This run uses the ASAP7 PDK with modified .lib files. The gates' delay, capacitance and power values were changed, so the results differ from those of the original ASAP7. The other PDK files (.lef, .gds, wire RC) are unchanged.

[src/rtl/shift_align_lock.sv]
// shift_align_lock
// ----------------
// Sync-word aligner between the deserialiser lane bank and the frame decoder.
// Hunts every lane for SYNC at any bit offset, verifies it over LOCK_CNT
// sync slots, then streams bit-aligned words from the chosen lane. Lock is
// dropped after LOSS_CNT consecutive sync-slot misses or STALL_MAX idle cycles.
//
// Ports:
//   clk         clock, all logic on posedge
//   rst         asynchronous active-high reset
//   valid_in    per-lane word valid
//   datain      lane i word at [i*W+W-1 : i*W]
//   dataout     aligned word (holds when valid is low)
//   valid       dataout qualifier
//   locked      high while in LOCKED
//   lane_sel    selected lane
//   bit_offset  selected bit offset
//   err_cnt     saturating count of sync-slot misses while LOCKED
//   state_dbg   FSM state: 0 = HUNT, 1 = VERIFY, 2 = LOCKED
//
// Handshake: valid_in[i] qualifies lane i's word for that single cycle and
// there is no backpressure; valid qualifies dataout for exactly one cycle.
module shift_align_lock #(
    parameter int           LANES       = 16,
    parameter int           W           = 16,
    parameter logic [W-1:0] SYNC        = 16'h817E,
    parameter int           SYNC_PERIOD = 1,
    parameter int           LOCK_CNT    = 3,
    parameter int           LOSS_CNT    = 4,
    parameter int           STALL_MAX   = 64
) (
    input  logic                     clk,
    input  logic                     rst,
    input  logic [LANES-1:0]         valid_in,
    input  logic [LANES*W-1:0]       datain,
    output logic [W-1:0]             dataout,
    output logic                     valid,
    output logic                     locked,
    output logic [$clog2(LANES)-1:0] lane_sel,
    output logic [$clog2(W)-1:0]     bit_offset,
    output logic [15:0]              err_cnt,
    output logic [1:0]               state_dbg
);
    localparam int LW = $clog2(LANES);
    localparam int OW = $clog2(W);

    typedef enum logic [1:0] {
        HUNT   = 2'd0,
        VERIFY = 2'd1,
        LOCKED = 2'd2
    } state_t;

    state_t state, state_n;

    logic [W-1:0]     prev [LANES];
    logic [LANES-1:0] hist_ok;
    logic [2*W-1:0]   win  [LANES];

    logic [15:0] match_cnt, match_n;
    logic [15:0] slot, slot_n, slot_adv;
    logic [15:0] miss_cnt, miss_n;
    logic [15:0] stall_cnt, stall_n;
    logic [15:0] err_n;
    logic [W-1:0] dout_n;
    logic         valid_n;
    logic [LW-1:0] sel_n;
    logic [OW-1:0] off_n;

    // Two-word window per lane, previous word in the upper half.
    always_comb begin
        for (int i = 0; i < LANES; i++) begin
            win[i] = {prev[i], datain[i*W +: W]};
        end
    end

    // Hunt scan: descending loops so the last overwrite is the lowest lane,
    // then the lowest offset. Offsets above 0 need a stored previous word.
    logic          hit;
    logic [LW-1:0] hit_lane;
    logic [OW-1:0] hit_off;

    always_comb begin
        hit      = 1'b0;
        hit_lane = '0;
        hit_off  = '0;
        for (int i = LANES - 1; i >= 0; i--) begin
            for (int k = W - 1; k >= 0; k--) begin
                if (valid_in[i] && (k == 0 || hist_ok[i]) && win[i][k +: W] == SYNC) begin
                    hit      = 1'b1;
                    hit_lane = LW'(i);
                    hit_off  = OW'(k);
                end
            end
        end
    end

    logic [2*W-1:0] sel_win;
    logic [W-1:0]   sel_cand;
    logic           sel_valid;
    logic           sync_slot;
    logic           sync_ok;

    assign sel_win   = win[lane_sel];
    assign sel_cand  = sel_win[bit_offset +: W];
    assign sel_valid = valid_in[lane_sel];
    assign sync_slot = (slot == 16'd0);
    assign sync_ok   = (sel_cand == SYNC);
    assign slot_adv  = (slot == 16'(SYNC_PERIOD - 1)) ? 16'd0 : slot + 16'd1;

    always_comb begin
        state_n = state;
        sel_n   = lane_sel;
        off_n   = bit_offset;
        match_n = match_cnt;
        slot_n  = slot;
        miss_n  = miss_cnt;
        stall_n = stall_cnt;
        err_n   = err_cnt;
        dout_n  = dataout;
        valid_n = 1'b0;
        case (state)
            HUNT: begin
                if (hit) begin
                    sel_n   = hit_lane;
                    off_n   = hit_off;
                    match_n = 16'd1;
                    slot_n  = 16'(1 % SYNC_PERIOD);
                    miss_n  = 16'd0;
                    stall_n = 16'd0;
                    state_n = (LOCK_CNT == 1) ? LOCKED : VERIFY;
                end
            end
            VERIFY: begin
                if (sel_valid) begin
                    stall_n = 16'd0;
                    slot_n  = slot_adv;
                    if (sync_slot) begin
                        if (sync_ok) begin
                            match_n = match_cnt + 16'd1;
                            if (match_cnt + 16'd1 == 16'(LOCK_CNT)) begin
                                state_n = LOCKED;
                                miss_n  = 16'd0;
                            end
                        end else begin
                            match_n = 16'd0;
                            state_n = HUNT;
                        end
                    end
                end else if (stall_cnt == 16'(STALL_MAX - 1)) begin
                    stall_n = 16'd0;
                    match_n = 16'd0;
                    state_n = HUNT;
                end else begin
                    stall_n = stall_cnt + 16'd1;
                end
            end
            LOCKED: begin
                // A valid word and a stall expiry cannot coincide, so loss and
                // stall never both fire on one edge.
                if (sel_valid) begin
                    stall_n = 16'd0;
                    slot_n  = slot_adv;
                    dout_n  = sel_cand;
                    valid_n = 1'b1;
                    if (sync_slot) begin
                        if (sync_ok) begin
                            miss_n = 16'd0;
                        end else begin
                            miss_n = miss_cnt + 16'd1;
                            if (err_cnt != 16'hFFFF) begin
                                err_n = err_cnt + 16'd1;
                            end
                            if (miss_cnt + 16'd1 == 16'(LOSS_CNT)) begin
                                miss_n  = 16'd0;
                                match_n = 16'd0;
                                state_n = HUNT;
                            end
                        end
                    end
                end else if (stall_cnt == 16'(STALL_MAX - 1)) begin
                    stall_n = 16'd0;
                    miss_n  = 16'd0;
                    match_n = 16'd0;
                    state_n = HUNT;
                end else begin
                    stall_n = stall_cnt + 16'd1;
                end
            end
            default: state_n = HUNT;
        endcase
    end

    always_ff @(posedge clk or posedge rst) begin
        if (rst) begin
            state <= HUNT;
        end else begin
            state <= state_n;
        end
    end

    always_ff @(posedge clk or posedge rst) begin
        if (rst) begin
            dataout    <= '0;
            valid      <= 1'b0;
            lane_sel   <= '0;
            bit_offset <= '0;
            err_cnt    <= '0;
            match_cnt  <= '0;
            slot       <= '0;
            miss_cnt   <= '0;
            stall_cnt  <= '0;
            hist_ok    <= '0;
            for (int i = 0; i < LANES; i++) begin
                prev[i] <= '0;
            end
        end else begin
            dataout    <= dout_n;
            valid      <= valid_n;
            lane_sel   <= sel_n;
            bit_offset <= off_n;
            err_cnt    <= err_n;
            match_cnt  <= match_n;
            slot       <= slot_n;
            miss_cnt   <= miss_n;
            stall_cnt  <= stall_n;
            for (int i = 0; i < LANES; i++) begin
                if (valid_in[i]) begin
                    prev[i]    <= datain[i*W +: W];
                    hist_ok[i] <= 1'b1;
                end
            end
        end
    end

    assign locked    = (state == LOCKED);
    assign state_dbg = state;

endmodule

[config.mk]
export PLATFORM = asap7
export DESIGN_NAME = shift_align_lock
export DESIGN_NICKNAME = d
export VERILOG_FILES = /design/src/rtl/shift_align_lock.sv
export SDC_FILE = /design/constraint.sdc
export NUM_CORES = 2
export LEC_CHECK = 0
export ABC_AREA = 1
export BC_NLDM_LIB_FILES = /design/modified/asap7sc7p5t_AO_RVT_FF_nldm_211120.lib /design/modified/asap7sc7p5t_INVBUF_RVT_FF_nldm_220122.lib /design/modified/asap7sc7p5t_OA_RVT_FF_nldm_211120.lib /design/modified/asap7sc7p5t_SIMPLE_RVT_FF_nldm_211120.lib /design/modified/asap7sc7p5t_SEQ_RVT_FF_nldm_220123.lib
export BUFFER_PORTS_ARGS = -buffer_cell BUFx2_ASAP7_75t_R
export CELL_PAD_IN_SITES_DETAIL_PLACEMENT = 0
export CELL_PAD_IN_SITES_GLOBAL_PLACEMENT = 1
export CORE_MARGIN = 1
export CORE_UTILIZATION = 35
export CORNER = BC
export DETAILED_ROUTE_END_ITERATION = 16
export GPL_TIMING_DRIVEN = 0
export PLACE_DENSITY = 0.67
export SYNTH_ARGS = -nofsm -noshare
export SYNTH_HDL_FRONTEND = slang
export SYNTH_SLANG_ARGS = --single-unit
[constraint.sdc]
# times in ps, capacitances in fF
create_clock -name clk -period 1260 [get_ports clk]
set_clock_uncertainty 20 [all_clocks]
set_input_delay 252 -clock clk [delete_from_list [all_inputs] [get_ports clk]]
set_output_delay 252 -clock clk [all_outputs]
set_load 10 [all_outputs]
[asap7_excerpts/config.mk]
# Some lines of asap7/config.mk
# A value set with ?= is a default, which the design's own settings replace.
export DONT_USE_CELLS          = *x1p*_ASAP7* *xp*_ASAP7*
export DONT_USE_CELLS          += SDF* ICG*
export PLACE_DENSITY ?= 0.60
export MIN_ROUTING_LAYER       ?= M2
export MIN_CLK_ROUTING_LAYER   ?= M4
export MAX_ROUTING_LAYER       ?= M7
[asap7_excerpts/tech.lef]
# Some lines of asap7/lef/asap7_tech_1x_201209.lef
LAYER M2
  TYPE ROUTING ;
  DIRECTION HORIZONTAL ;
  WIDTH 0.018 ;
  PITCH 0.045 0.036 ;
END M2
LAYER M3
  TYPE ROUTING ;
  DIRECTION VERTICAL ;
  PITCH 0.036 ;
  WIDTH 0.018 ;
END M3
LAYER M4
  TYPE ROUTING ;
  DIRECTION HORIZONTAL ;
  PITCH 0.048 ;
  WIDTH 0.024 ;
END M4
LAYER M5
  TYPE ROUTING ;
  DIRECTION VERTICAL ;
  PITCH 0.048 ;
  WIDTH 0.024 ;
END M5
LAYER M6
  TYPE ROUTING ;
  DIRECTION HORIZONTAL ;
  PITCH 0.064 ;
  WIDTH 0.032 ;
END M6
LAYER M7
  TYPE ROUTING ;
  DIRECTION VERTICAL ;
  PITCH 0.064 ;
  WIDTH 0.032 ;
  TYPE ROUTING ;
  DIRECTION VERTICAL ;
END M7
# Some lines of asap7/lef/asap7sc7p5t_28_R_1x_220121a.lef
SITE asap7sc7p5t
  CLASS CORE ;
  SIZE 0.054 BY 0.270 ;
END asap7sc7p5t
[asap7_excerpts/setRC.tcl]
# Some lines of asap7/setRC.tcl
# kohm/um and fF/um, for estimates until the routed wires are extracted.
set_layer_rc -layer M2 -resistance 4.62311E-02 -capacitance 1.84542E-01
set_layer_rc -layer M3 -resistance 3.63251E-02 -capacitance 1.53955E-01
set_layer_rc -layer M4 -resistance 2.03083E-02 -capacitance 1.89434E-01
set_layer_rc -layer M5 -resistance 1.93005E-02 -capacitance 1.71593E-01
set_layer_rc -layer M6 -resistance 1.18619E-02 -capacitance 1.76146E-01
set_layer_rc -layer M7 -resistance 1.25311E-02 -capacitance 1.47030E-01
set_wire_rc -signal -resistance 3.23151E-02 -capacitance 1.73323E-01
set_wire_rc -clock -resistance 5.13971E-02 -capacitance 1.44549E-01
[asap7_excerpts/modified/cells.lib]
/* modified .lib (not the original values) */
/* Excerpt of the modified library that the flow read. Cells: for some kinds of gate, the type with
   the most instances after synthesis. It also covers part of the worst setup path after layout.
   Some of that path's arcs have their delay table, with only the index points near the path's slews
   and loads. Further tables are examples, with their first few index points only. Units and nominal
   conditions, the same in each file, are given once. Everything else is left out. */
/* /design/modified/asap7sc7p5t_AO_RVT_FF_nldm_211120.lib (modified) */
library (asap7sc7p5t_AO_RVT_FF_nldm_211120) {
  delay_model : table_lookup;
  capacitive_load_unit (1,ff);
  leakage_power_unit : "1pW";
  time_unit : "1ps";
  voltage_unit : "1V";
  nom_voltage : 0.77;
  lu_table_template (delay_template_7x7_x1) {
    variable_1 : input_net_transition;
    variable_2 : total_output_net_capacitance;
  }
  power_lut_template (power_template_7x7_x1) {
    variable_1 : input_transition_time;
    variable_2 : total_output_net_capacitance;
  }
  cell (AO21x1_ASAP7_75t_R) {
    area : 0.08748;
    leakage_power () {
      value : 72.9934;
    }
    pin (Y) {
      direction : output;
      function : "(A1 * A2) + (B)";
      max_capacitance : 46.08;
      internal_power () {
        related_pin : "B";
        when : "(!A1 * !A2)";
        rise_power (power_template_7x7_x1) {
          index_1 ("5, 10");
          index_2 ("0.72, 1.44, 2.88");
          values ( \
            "0.205529, 0.215198, 0.223583", \
            "0.19566, 0.203617, 0.212296" \
          );
        }
      }
    }
    pin (A1) {
      direction : input;
      capacitance : 0.657208;
    }
    pin (A2) {
      direction : input;
      capacitance : 0.672223;
    }
    pin (B) {
      direction : input;
      capacitance : 0.672531;
    }
  }
  cell (AOI21x1_ASAP7_75t_R) {
    area : 0.11664;
    pin (Y) {
      direction : output;
      function : "(!A1 * !B) + (!A2 * !B)";
      max_capacitance : 23.04;
      timing () {
        related_pin : "A2";
        timing_sense : negative_unate;
        timing_type : combinational;
        cell_fall (delay_template_7x7_x1) {
          index_1 ("5, 10, 20, 40");
          index_2 ("0.72, 1.44, 2.88, 5.76");
          values ( \
            "3.68638, 4.59807, 6.37645, 9.89981", \
            "4.22677, 5.19266, 6.98621, 10.5093", \
            "5.03677, 6.12861, 8.11782, 11.753", \
            "6.11684, 7.49153, 9.80441, 13.9216" \
          );
        }
      }
    }
    pin (A1) {
      direction : input;
      capacitance : 1.31418;
    }
    pin (A2) {
      direction : input;
      capacitance : 1.15516;
    }
    pin (B) {
      direction : input;
      capacitance : 1.31612;
    }
  }
}
/* /design/modified/asap7sc7p5t_INVBUF_RVT_FF_nldm_220122.lib (modified) */
library (asap7sc7p5t_INVBUF_RVT_FF_nldm_211120) {
  lu_table_template (delay_template_7x7_x1) {
    variable_1 : input_net_transition;
    variable_2 : total_output_net_capacitance;
  }
  cell (BUFx2_ASAP7_75t_R) {
    area : 0.0729;
    leakage_power () {
      value : 62.6246;
    }
    pin (Y) {
      direction : output;
      function : "A";
      max_capacitance : 92.16;
      timing () {
        related_pin : "A";
        timing_sense : positive_unate;
        timing_type : combinational;
        cell_rise (delay_template_7x7_x1) {
          index_1 ("5, 10, 20");
          index_2 ("5.76, 11.52");
          values ( \
            "14.0502, 19.715", \
            "15.1734, 20.8372", \
            "17.1502, 22.8132" \
          );
        }
      }
    }
    pin (A) {
      direction : input;
      capacitance : 0.600124;
    }
  }
  cell (INVx1_ASAP7_75t_R) {
    area : 0.04374;
    leakage_power () {
      value : 31.9639;
    }
    pin (Y) {
      direction : output;
      function : "!A";
      max_capacitance : 46.08;
    }
    pin (A) {
      direction : input;
      capacitance : 0.847808;
    }
  }
  cell (INVx2_ASAP7_75t_R) {
    area : 0.05832;
    pin (Y) {
      direction : output;
      function : "!A";
      max_capacitance : 92.16;
      timing () {
        related_pin : "A";
        timing_sense : negative_unate;
        timing_type : combinational;
        cell_fall (delay_template_7x7_x1) {
          index_1 ("20, 40");
          index_2 ("1.44, 2.88, 5.76");
          values ( \
            "4.49782, 6.30122, 9.05664", \
            "5.64462, 8.08179, 11.7609" \
          );
        }
      }
    }
    pin (A) {
      direction : input;
      capacitance : 1.63736;
    }
  }
}
/* /design/modified/asap7sc7p5t_OA_RVT_FF_nldm_211120.lib (modified) */
library (asap7sc7p5t_OA_RVT_FF_nldm_211120) {
  lu_table_template (delay_template_7x7_x1) {
    variable_1 : input_net_transition;
    variable_2 : total_output_net_capacitance;
  }
  cell (OA21x2_ASAP7_75t_R) {
    area : 0.10206;
    leakage_power () {
      value : 104.186;
    }
    pin (Y) {
      direction : output;
      function : "(A1 * B) + (A2 * B)";
      max_capacitance : 92.16;
    }
    pin (A1) {
      direction : input;
      capacitance : 0.686376;
    }
    pin (A2) {
      direction : input;
      capacitance : 0.719824;
    }
    pin (B) {
      direction : input;
      capacitance : 0.706316;
    }
  }
  cell (OAI21x1_ASAP7_75t_R) {
    area : 0.11664;
    pin (Y) {
      direction : output;
      function : "(!A1 * !A2) + (!B)";
      max_capacitance : 46.08;
      timing () {
        related_pin : "A2";
        timing_sense : negative_unate;
        timing_type : combinational;
        cell_rise (delay_template_7x7_x1) {
          index_1 ("5, 10");
          index_2 ("0.72, 1.44, 2.88");
          values ( \
            "4.87839, 6.08026, 8.44422", \
            "5.63004, 6.84896, 9.22342" \
          );
        }
      }
    }
    pin (A1) {
      direction : input;
      capacitance : 1.37552;
    }
    pin (A2) {
      direction : input;
      capacitance : 1.1976;
    }
    pin (B) {
      direction : input;
      capacitance : 1.53057;
    }
  }
}
/* /design/modified/asap7sc7p5t_SIMPLE_RVT_FF_nldm_211120.lib (modified) */
library (asap7sc7p5t_SIMPLE_RVT_FF_nldm_250407) {
  lu_table_template (delay_template_7x7) {
    variable_1 : input_net_transition;
    variable_2 : total_output_net_capacitance;
  }
  power_lut_template (power_template_7x7) {
    variable_1 : input_transition_time;
    variable_2 : total_output_net_capacitance;
  }
  cell (AND5x1_ASAP7_75t_R) {
    area : 0.11664;
    cell_leakage_power : 54.0516;
    leakage_power () {
      value : 54.0516;
    }
    pin (Y) {
      direction : output;
      function : "(A * B * C * D * E)";
      max_capacitance : 368.64;
      timing () {
        related_pin : "A";
        timing_sense : positive_unate;
        timing_type : combinational;
        cell_rise (delay_template_7x7) {
          index_1 ("5, 10");
          index_2 ("5.76, 11.52");
          values ( \
            "25.5349, 36.0507", \
            "26.295, 36.8033" \
          );
        }
      }
    }
    pin (A) {
      direction : input;
      capacitance : 0.628017;
    }
    pin (B) {
      direction : input;
      capacitance : 0.578353;
    }
    pin (C) {
      direction : input;
      capacitance : 0.576785;
    }
    pin (D) {
      direction : input;
      capacitance : 0.576427;
    }
    pin (E) {
      direction : input;
      capacitance : 0.62205;
    }
  }
  cell (NAND2x1_ASAP7_75t_R) {
    area : 0.08748;
    cell_leakage_power : 96.3901;
    leakage_power () {
      value : 96.3901;
    }
    pin (Y) {
      direction : output;
      function : "(!A) + (!B)";
      max_capacitance : 46.08;
      timing () {
        related_pin : "A";
        timing_sense : negative_unate;
        timing_type : combinational;
        cell_fall (delay_template_7x7) {
          index_1 ("5, 10, 20");
          index_2 ("1.44, 2.88");
          values ( \
            "4.30153, 6.06234", \
            "4.91519, 6.6996", \
            "5.73134, 7.76808" \
          );
        }
      }
    }
    pin (A) {
      direction : input;
      capacitance : 1.0574;
    }
    pin (B) {
      direction : input;
      capacitance : 1.05894;
    }
  }
  cell (NOR2x1_ASAP7_75t_R) {
    area : 0.08748;
    cell_leakage_power : 29.8174;
    leakage_power () {
      value : 29.8174;
    }
    pin (Y) {
      direction : output;
      function : "(!A * !B)";
      max_capacitance : 46.08;
      internal_power () {
        related_pin : "B";
        rise_power (power_template_7x7) {
          index_1 ("5, 10, 20");
          index_2 ("0.72, 1.44, 2.88");
          values ( \
            "0.775093, 0.793006, 0.807412", \
            "0.755178, 0.770033, 0.789609", \
            "0.751659, 0.759196, 0.771681" \
          );
        }
      }
    }
    pin (A) {
      direction : input;
      capacitance : 1.14391;
    }
    pin (B) {
      direction : input;
      capacitance : 1.1594;
    }
  }
  cell (NOR2x2_ASAP7_75t_R) {
    area : 0.1458;
    pin (Y) {
      direction : output;
      function : "(!A * !B)";
      max_capacitance : 92.16;
      timing () {
        related_pin : "B";
        timing_sense : negative_unate;
        timing_type : combinational;
        cell_rise (delay_template_7x7) {
          index_1 ("5, 10, 20");
          index_2 ("1.44, 2.88");
          values ( \
            "3.59319, 4.76101", \
            "4.41341, 5.65191", \
            "5.46194, 7.10248" \
          );
        }
      }
    }
    pin (A) {
      direction : input;
      capacitance : 2.21373;
    }
    pin (B) {
      direction : input;
      capacitance : 2.33791;
    }
  }
  cell (NOR3x1_ASAP7_75t_R) {
    area : 0.16038;
    pin (Y) {
      direction : output;
      function : "(!A * !B * !C)";
      max_capacitance : 46.08;
      timing () {
        related_pin : "A";
        timing_sense : negative_unate;
        timing_type : combinational;
        cell_fall (delay_template_7x7) {
          index_1 ("5, 10");
          index_2 ("0.72, 1.44");
          values ( \
            "3.92078, 5.03972", \
            "4.76738, 5.88816" \
          );
        }
      }
    }
    pin (A) {
      direction : input;
      capacitance : 1.50699;
    }
    pin (B) {
      direction : input;
      capacitance : 1.46631;
    }
    pin (C) {
      direction : input;
      capacitance : 1.42506;
    }
  }
  cell (OR5x1_ASAP7_75t_R) {
    area : 0.11664;
    cell_leakage_power : 44.1663;
    leakage_power () {
      value : 44.1663;
    }
    pin (Y) {
      direction : output;
      function : "(A) + (B) + (C) + (D) + (E)";
      max_capacitance : 46.08;
      timing () {
        related_pin : "A";
        timing_sense : positive_unate;
        timing_type : combinational;
        cell_rise (delay_template_7x7) {
          index_1 ("5, 10");
          index_2 ("0.72, 1.44, 2.88");
          values ( \
            "8.98761, 10.5934, 13.5074", \
            "10.1265, 11.732, 14.6531" \
          );
        }
      }
    }
    pin (A) {
      direction : input;
      capacitance : 0.771582;
    }
    pin (B) {
      direction : input;
      capacitance : 0.71057;
    }
    pin (C) {
      direction : input;
      capacitance : 0.707845;
    }
    pin (D) {
      direction : input;
      capacitance : 0.708397;
    }
    pin (E) {
      direction : input;
      capacitance : 0.763843;
    }
  }
  cell (TIEHIx1_ASAP7_75t_R) {
    area : 0.04374;
    cell_leakage_power : 1.04646;
    leakage_power () {
      value : 1.04646;
    }
    pin (H) {
      direction : output;
      function : "1";
    }
  }
  cell (XOR2x2_ASAP7_75t_R) {
    area : 0.16038;
    cell_leakage_power : 151.411;
    leakage_power () {
      value : 151.411;
    }
    pin (Y) {
      direction : output;
      function : "(A * !B) + (!A * B)";
      max_capacitance : 92.16;
      timing () {
        related_pin : "A";
        timing_sense : non_unate;
        timing_type : combinational;
        cell_rise (delay_template_7x7) {
          index_1 ("5, 10");
          index_2 ("1.44, 2.88, 5.76");
          values ( \
            "14.0825, 15.6586, 18.3416", \
            "14.9771, 16.5557, 19.2381" \
          );
        }
      }
    }
    pin (A) {
      direction : input;
      capacitance : 1.19499;
    }
    pin (B) {
      direction : input;
      capacitance : 1.29809;
    }
  }
}
/* /design/modified/asap7sc7p5t_SEQ_RVT_FF_nldm_220123.lib (modified) */
library (asap7sc7p5t_SEQ_RVT_FF_nldm_220123) {
  lu_table_template (delay_template_7x7) {
    variable_1 : input_net_transition;
    variable_2 : total_output_net_capacitance;
  }
  power_lut_template (passive_power_template_7x1) {
    variable_1 : input_transition_time;
  }
  cell (DFFASRHQNx1_ASAP7_75t_R) {
    area : 0.37908;
    leakage_power () {
      value : 190.671;
    }
    pin (QN) {
      direction : output;
      function : "IQN";
      max_capacitance : 46.08;
      timing () {
        related_pin : "CLK";
        timing_sense : non_unate;
        timing_type : rising_edge;
        cell_rise (delay_template_7x7) {
          index_1 ("5, 10, 20");
          index_2 ("0.72, 1.44, 2.88");
          values ( \
            "25.8607, 28.3331, 32.4138", \
            "26.9213, 29.4007, 33.4834", \
            "28.8168, 31.2964, 35.3788" \
          );
        }
      }
    }
    pin (CLK) {
      direction : input;
      capacitance : 0.699381;
      internal_power () {
        when : "(!D * !RESETN * !SETN * !QN)";
        rise_power (passive_power_template_7x1) {
          index_1 ("5, 10, 20");
          values ( \
            "0.36795, 0.362626, 0.357469" \
          );
        }
      }
    }
    pin (D) {
      direction : input;
      capacitance : 0.866566;
    }
    pin (RESETN) {
      direction : input;
      capacitance : 1.11604;
    }
    pin (SETN) {
      direction : input;
      capacitance : 1.6186;
    }
    ff (IQN,IQNN) {
      clear : "!SETN";
      clocked_on : "CLK";
      next_state : "!D";
      preset : "!RESETN";
    }
  }
}
Results with the modified .lib:
---- Word-level counts from Yosys, hierarchy flattened ----
Index checks and enable logic that the tools add are counted.
W data, S select, Z words.
word-level totals
  memory bits (writable) .................. 0
  logic and storage cells ................. 1424
  memory bits (read-only) ................. 0
  bits in latches ......................... 0
  memories kept ........................... 0
  flip-flop bits (word level) ............. 379
  output and inout bits ................... 44
  bits of input ports ..................... 274
cells by class
  divide/modulo/power cells ............... 0
  add/subtract/negate cells ............... 5
  mux-type cells .......................... 812
  equal/unequal tests ..................... 275
  shift operators ......................... 1
  reductions and logical operators ........ 285
  bitwise gates (word level) .............. 2
  multipliers ............................. 0
  magnitude comparators ................... 2
operator list
  kind                     count
  $eq A16 B16 Y1 const B   257
  $mux W4                  511
  $mux W16                 23
  $logic_and A1 B1 Y1      272
  $mux W1                  259
  $bmux W32 S4             1
  $pmux W16 S3             2
  $add A16 B1 Y16 const B  5
  $mux W32                 2
  $pmux W16 S2             2
  $shiftx A32 B5 Y16       1
  $mux W2                  10
  $eq A16 B2 Y1 const B    1
  $eq A16 B3 Y1 const B    1
  $eq A16 B6 Y1 const B    1
  $logic_not A16 Y1        1
  $ne A16 B16 Y1 const B   1
  $reduce_and A6 Y1        2
  $ne A2 B2 Y1 const B     5
  $reduce_and A8 Y1        1
  $ne A3 B2 Y1 const B     2
  $ne A3 B3 Y1 const B     2
  $pmux W2 S3              1
  $reduce_and A2 Y1        3
  16 further kinds         16

---- Logic depth before layout (Yosys ltp) ----
  depth after elaboration ................. 260
  depth in mapped cells ................... 125
  depth with buffers taken out ............ 124

---- Worst setup path after synthesis ----
No wires, ideal clock.
  kind .................................... in2reg
  start ................................... input datain[236]
  end ..................................... register bit_offset[0]
  setup time .............................. 10.3 ps
  stages on the path ...................... 120
  slack ................................... 313.5 ps
  path buffers ............................ 1
  required time ........................... 1229.7 ps
  data arrival time ....................... 916.2 ps
  cells stage by stage .................... BUFx2 > AND4x1 > AND4x1 > AND2x2 > INVx4 > AOI21x1 > OAI21x1 > AOI21x1 > OAI21x1 > AOI21x1 > OAI21x1 > AOI21x1 > OAI21x1 > AOI21x1 > OAI21x1 > AOI21x1 > OAI21x1 > AOI21x1 > (+84 left out) > AOI21x1 > OAI21x1 > AOI21x1 > OAI21x1 > AOI21x1 > OAI21x1 > AOI21x1 > OAI21x1 > AOI21x1 > OAI21x1 > AOI21x1 > OAI21x1 > AOI21x1 > OAI21x1 > AOI21x1 > OAI21x1 > AOI21x1 > OAI21x1
between the ends
  longest elaborated chain between the ends .. 240
  elaborated cells on any way between the ends .. 501
  classes of those cells .................. eq/ne (13); mux (474); reduce/logical (14)
RTL lines
  item                                line  source
  from (decl)                         35    input logic [LANES*W-1:0] datain,
  $eq A16 B16 Y1                      88    if (valid_in[i] && (k == 0 || hist_ok[i]) && win[i][k +: W] == SYNC) begin
  $logic_and A1 B1 Y1                 88
  $mux W1 (237 in a row)              88
  $reduce_and A2 Y1 (no source line)  --
  to (signal assigned)                220   bit_offset <= off_n;
  to (decl)                           40    output logic [$clog2(W)-1:0] bit_offset,
Parallel ways exist; a longest one is shown, timed or not.
A chain may end at the register's enable or synchronous reset.

---- Worst setup path in the final report ----
  start ................................... input datain[251]
  end ..................................... register bit_offset[0]
between the ends
  longest elaborated chain between the ends .. 255
  elaborated cells on any way between the ends .. 529
  classes of those cells .................. eq/ne (12); mux (504); reduce/logical (13)
RTL lines
  item                                line
  $eq A16 B16 Y1                      88
  $logic_and A1 B1 Y1                 88
  $mux W1 (252 in a row)              88
  $reduce_and A2 Y1 (no source line)  --
Parallel ways exist; a longest one is shown, timed or not.

---- Cells and area after synthesis, for the excerpt's cell types ----
instances and area
  cell                           count  area (µm²)
  INVx1                          952    41.640
  AO21x1                         829    72.521
  NOR2x1                         564    49.339
  NAND2x1                        368    32.193
  DFFASRHQNx1                    363    137.606
  AND5x1                         321    37.441
  BUFx2                          296    21.578
  OA21x2                         182    18.575
  OAI21x1                        130    15.163
  OR5x1                          110    12.830
  AOI21x1                        107    12.480
  XOR2x2                         31     4.972
  INVx2                          14     0.816
  NOR3x1                         12     1.925
  NOR2x2                         4      0.583
  TIEHIx1                        1      0.044
  types not in the excerpt (32)  873    91.315
  total                          5157   551.022

---- Worst setup path after layout, arc by arc ----
Extracted parasitics: loads include the wires, and delays are computed at the effective capacitance, not at the whole load.
launch
  kind .................................... in2reg
  input arrival ........................... 252.0 ps
arcs
  cell             arc      transitions   input wire delay (ps)  input transition (ps)  fanout  load (fF)  cell delay (ps)
  BUFx2            A to Y   rise to rise  0.0                    0.1                    6       8.32       14.3
  INVx2            A to Y   rise to fall  2.4                    22.8                   3       5.13       8.5
  NOR2x1           B to Y   fall to rise  0.2                    12.1                   2       2.34       7.2
  NAND2x1          A to Y   rise to fall  0.4                    10.9                   1       2.46       6.2
  NOR2x2           B to Y   fall to rise  0.2                    8.7                    2       2.61       5.1
  NAND3x1          A to Y   rise to fall  0.4                    7.1                    3       2.92       6.1
  NAND2x1          B to Y   fall to rise  0.4                    10.9                   1       1.85       6.7
  NOR3x1           A to Y   rise to fall  0.3                    9.9                    1       1.30       5.6
  AOI21x1          A2 to Y  fall to rise  0.1                    8.9                    1       1.33       6.1
  OAI21x1          A2 to Y  rise to fall  0.2                    8.2                    1       1.27       5.0
  AOI21x1          A2 to Y  fall to rise  0.1                    7.7                    1       1.45       6.1
  OAI21x1          A2 to Y  rise to fall  0.2                    8.5                    1       1.41       5.2
  (+101 left out)  --       --            --                     --                     --      --         --
  AOI21x1          A2 to Y  rise to fall  0.2                    8.8                    1       1.31       4.9
  OAI21x1          A2 to Y  fall to rise  0.1                    6.5                    1       1.21       5.9
  AOI21x1          A2 to Y  rise to fall  0.1                    8.7                    1       1.45       5.0
  OAI21x1          A2 to Y  fall to rise  0.2                    7.6                    1       1.33       6.2
  AOI21x1          A2 to Y  rise to fall  0.1                    10.1                   1       1.26       4.9
  OAI21x1          A2 to Y  fall to rise  0.1                    7.7                    1       1.46       6.5
  AOI21x1          A2 to Y  rise to fall  0.2                    9.7                    1       1.48       5.1
  OAI21x1          A2 to Y  fall to rise  0.2                    7.0                    1       1.69       6.7
  AOI21x1          A2 to Y  rise to fall  0.3                    10.4                   1       1.24       4.9
  OAI21x1          A2 to Y  fall to rise  0.1                    6.4                    1       1.31       6.0
  AOI21x1          A2 to Y  rise to fall  0.1                    8.9                    1       1.41       5.0
  OAI21x1          A2 to Y  fall to rise  0.1                    8.0                    1       1.18       6.1
at the end point
  data arrival time ....................... 998.4 ps
  required time ........................... 1286.2 ps
  slack ................................... 287.7 ps

Results with the modified .lib:
==> impl_metrics.tcl <==
set metrics [dict create \
    worst_hold_path_type "reg -> reg" \
    dp_hpwl_um 19100 \
    fin_tns_setup_ps 0 \
    cts.repair_timing.setup_buffer_count 0 \
    crit_path_end_kind "flip-flop" \
    worst-endpoint-required_ps 1286 \
    status "finished clean" \
    setup.reg_to_reg.worst_slack_ps 440 \
    tritoncts "done" \
    grt.overflow.total 0 \
    place.gp.congestion 0.737 \
    yosysUniqueCellTypes 48 \
    clk-insertion-delay-late_ps 64 \
    detail_route.vias_per_cell 8.94 \
    grt_setup_unrepaired "false" \
    first_pass_grt_wire_length_um 32400 \
    mappedNetlistArea_sq_um 551 \
    crit_cells 125 \
    power.static_leakage_nw 311 \
    ir_worst_vdd_mv 2.07 \
    max-cap-violations 0 \
    finalCritPeriodShare 0.772 \
    yosysWarningCount 1 \
    synth_area_leaders "DFFASRHQNx1, AO21x1, NOR2x1" \
    period_minus_slack_ps 972 \
    cts_hold_buf 0 \
    internal_power_mw 1.12 \
    synth_top_area_cell "DFFASRHQNx1" \
    cp-startpoint "datain[251]" \
    cts_max_level 1 \
    number_of_buffers_created_by_cts 25 \
    timing.hold.ws_ps 6.13 \
    starting_density 0.353 \
    fraction_of_layout_cells_with_a_size_suffix_above_1 0.198 \
    timing.critical_path.buf_inv 2 \
    worst-slew-pin-transition_ps 240 \
    power.net_switching_mw 0.736 \
    async_flop_share 1.00 \
    proportion_of_netlist_area_held_by_the_largest_area_contributor 0.250 \
    areaGrowthSynthToFinish_pct 10.9 \
    tritoncts_num_sinks 363 \
    grt.total_usage 0.157 \
    cp_max_fo 6 \
    io_buffer_count 256 \
    drc 0 \
    routedLengthm2_um 7990 \
    yosysSeqAreaShare 0.250 \
    relSlewSlack 0.250 \
    clock.fmax_mhz 1030 \
    cts_buffer_depth 3 \
    layout.nets 6083 \
    netlist_instances 5157 \
    power_mw 1.86 \
    slowest_cell_on_the_critical_path "BUFx2" \
    crit_type "in -> reg" \
    ys_dominant_reg_cell "DFFASRHQNx1" \
    worst_r2r_endpoint "bit_offset[0]" \
    grt_max_degree 61 \
    fillers 8672 \
    die_area_sq_um 1740 \
    final_util 0.391 \
    crit_path_leading_delay_family "compound AO/OA/AOI/OAI gates" \
    drt-wirelength-per-cell_um 3.86 \
    worst_case_reg_to_reg_path_depth 120 \
    worst_r2r_startpoint "prev[17]" \
    syn-mean-instance-area_sq_um 0.107 \
    final_antenna_net_count 0 \
    drt_first_iter_violations 1454 \
    worst_path_largest_cell_delay_ps 14 \
    fp.dieW_um 41.7 \
    yosys_register_bits 363 \
    sequential_cell_area_sq_um 138 \
    route.vias.total 55400 \
    first_global_vias 46500 \
    final-setup-viol-count 0 \
    setup.worst_path.end "bit_offset[0]" \
    placeableCoreArea_sq_um 1560 \
    switching_share 0.396 \
    comb_power_share 0.425 \
    power_per_cell_area_nw_per_um2 3040 \
    final-hold-violation-count 0 \
    worstSetupStartpointType "primary input" \
    die_span_y_um 41.7 \
    row_count 146 \
    clock_tree.root_cell "BUFx8" \
    cts.clk_slew.worst_paths_ps 15 \
    detail_route.first_pass.iterations 5 \
    drt_wl_total_um 23900 \
    ioPinCount 318 \
    slew_viol_final 0 \
    power.share.sequential 0.264 \
    m3_length_um 10900 \
    cp.arrival_ps 998 \
    postCtsResizedCells 0 \
    num_antenna_cells 0 \
    pwr-share-clk 0.311 \
    preCtsSetupSlack_ps 239 \
    multi_input_logic_area_sq_um 345 \
    wl_m4_um 3440 \
    final.setup.worst_slack_ps 288 \
]
[layout make-up]
class                           count  share of cell area
Inverter                          969              0.0699
Sequential cell                   363               0.225
Tap cell                          366              0.0175
Timing Repair Buffer              263              0.0342
Clock inverter                     12             0.00296
Clock buffer                       33              0.0178
Tie cell                          363              0.0260
Multi-Input combinational cell   3492               0.564
Buffer                            332              0.0426
[worst min path at each step]
| stage | start | end | slack (ps) | depth (start not counted) |
|---|---|---|---|---|
| after global routing | hist_ok[13] | hist_ok[13] | 6 | 1 |
| after detailed placement | hist_ok[13] | hist_ok[13] | 6 | 1 |
| after global placement | hist_ok[10] | hist_ok[10] | 6 | 1 |
| after floorplan | hist_ok[10] | hist_ok[10] | 5 | 1 |
| final | hist_ok[13] | hist_ok[13] | 6 | 1 |
| after CTS | hist_ok[13] | hist_ok[13] | 6 | 1 |
[worst register-to-register path, delay by kind of cell, from the launching register on]
| family | cells | stage delay, ps |
|---|---|---|
| and+or+nand+nor | 4 | 52 |
| AOI/OAI and AO/OA | 114 | 665 |
| buffers and inverters | 2 | 20 |
| DFF | 1 | 46 |
[cell families (layout without fill, tap and decap cells)]
logic type / Yosys count / count (layout) / synth area share
and+or+nand+nor: 2126 / 2126 / 0.380
AOI/OAI and AO/OA: 1334 / 1334 / 0.236
buffers and inverters: 1301 / 1609 / 0.125
DFF: 363 / 363 / 0.250
xor gates and xnor gates: 32 / 32 / 0.00931
other: 1 / 363 / 0.0000794
[Yosys cell counts, types with 4 or more instances]
cell type,instances
AND2x2,120
AND3x1,283
AND3x2,5
AND4x1,118
AND4x2,68
AND5x1,321
AO21x1,829
AO221x1,23
AO22x1,23
AO32x1,15
AOI21x1,107
BUFx2,296
BUFx3,15
BUFx6f,12
BUFx8,6
DFFASRHQNx1,363
INVx1,952
INVx2,14
NAND2x1,368
NAND2x2,6
NAND3x1,40
NOR2x1,564
NOR2x2,4
NOR3x1,12
OA211x2,17
OA21x2,182
OAI21x1,130
OR2x2,19
OR3x1,7
OR4x1,42
OR4x2,29
OR5x1,110
XOR2x2,31
[power groups by stage]
stage	clock [mW]	sequential (mW)	combinational, mW
after detailed placement	0	0.496	0.773
after global routing	0.595	0.491	0.803
after floorplan	0	0.488	0.618
final	0.577	0.489	0.790
after CTS	0.582	0.488	0.775
after global placement	0	0.508	0.768
[metrics by stage]
stage / std cells / instance area [sq um]
after global routing: 6193 / 611
after CTS: 6193 / 611
after floorplan: 5519 / 567
after global placement: 6141 / 596
final: 6193 / 611
after detailed placement: 6148 / 598
[layer usage]
metal	track usage	share of wire	vias to the layer above
M4	0.0646	0.14	979
M7	0.00326	0.0026	-
M2	0.339	0.33	30000
M1	-	-	18700
M3	0.305	0.45	5493
M6	0.00223	0.0034	24
M5	0.0582	0.062	77
[state kept, by name, summed over array words and instances (netlist names)]
register and count:
err_cnt 16, state_dbg 2, prev 240, stall_cnt 16, lane_sel 4, slot 16
match_cnt 16, valid 1, dataout 16, hist_ok 16, bit_offset 4, miss_cnt 16
[layout by cell type, fill, tap and decap left out, types with 118 or more instances in the layout]
| cell type | n |
|---|---|
| AND3x1 | 283 |
| INVx1 | 951 |
| NOR2x1 | 564 |
| NAND2x1 | 368 |
| AND4x1 | 118 |
| TIEHIx1 | 363 |
| DFFASRHQNx1 | 363 |
| OAI21x1 | 130 |
| AND2x2 | 120 |
| AO21x1 | 829 |
| BUFx2 | 552 |
| OA21x2 | 182 |
| AND5x1 | 321 |
Power figures use the tool's default switching activity.
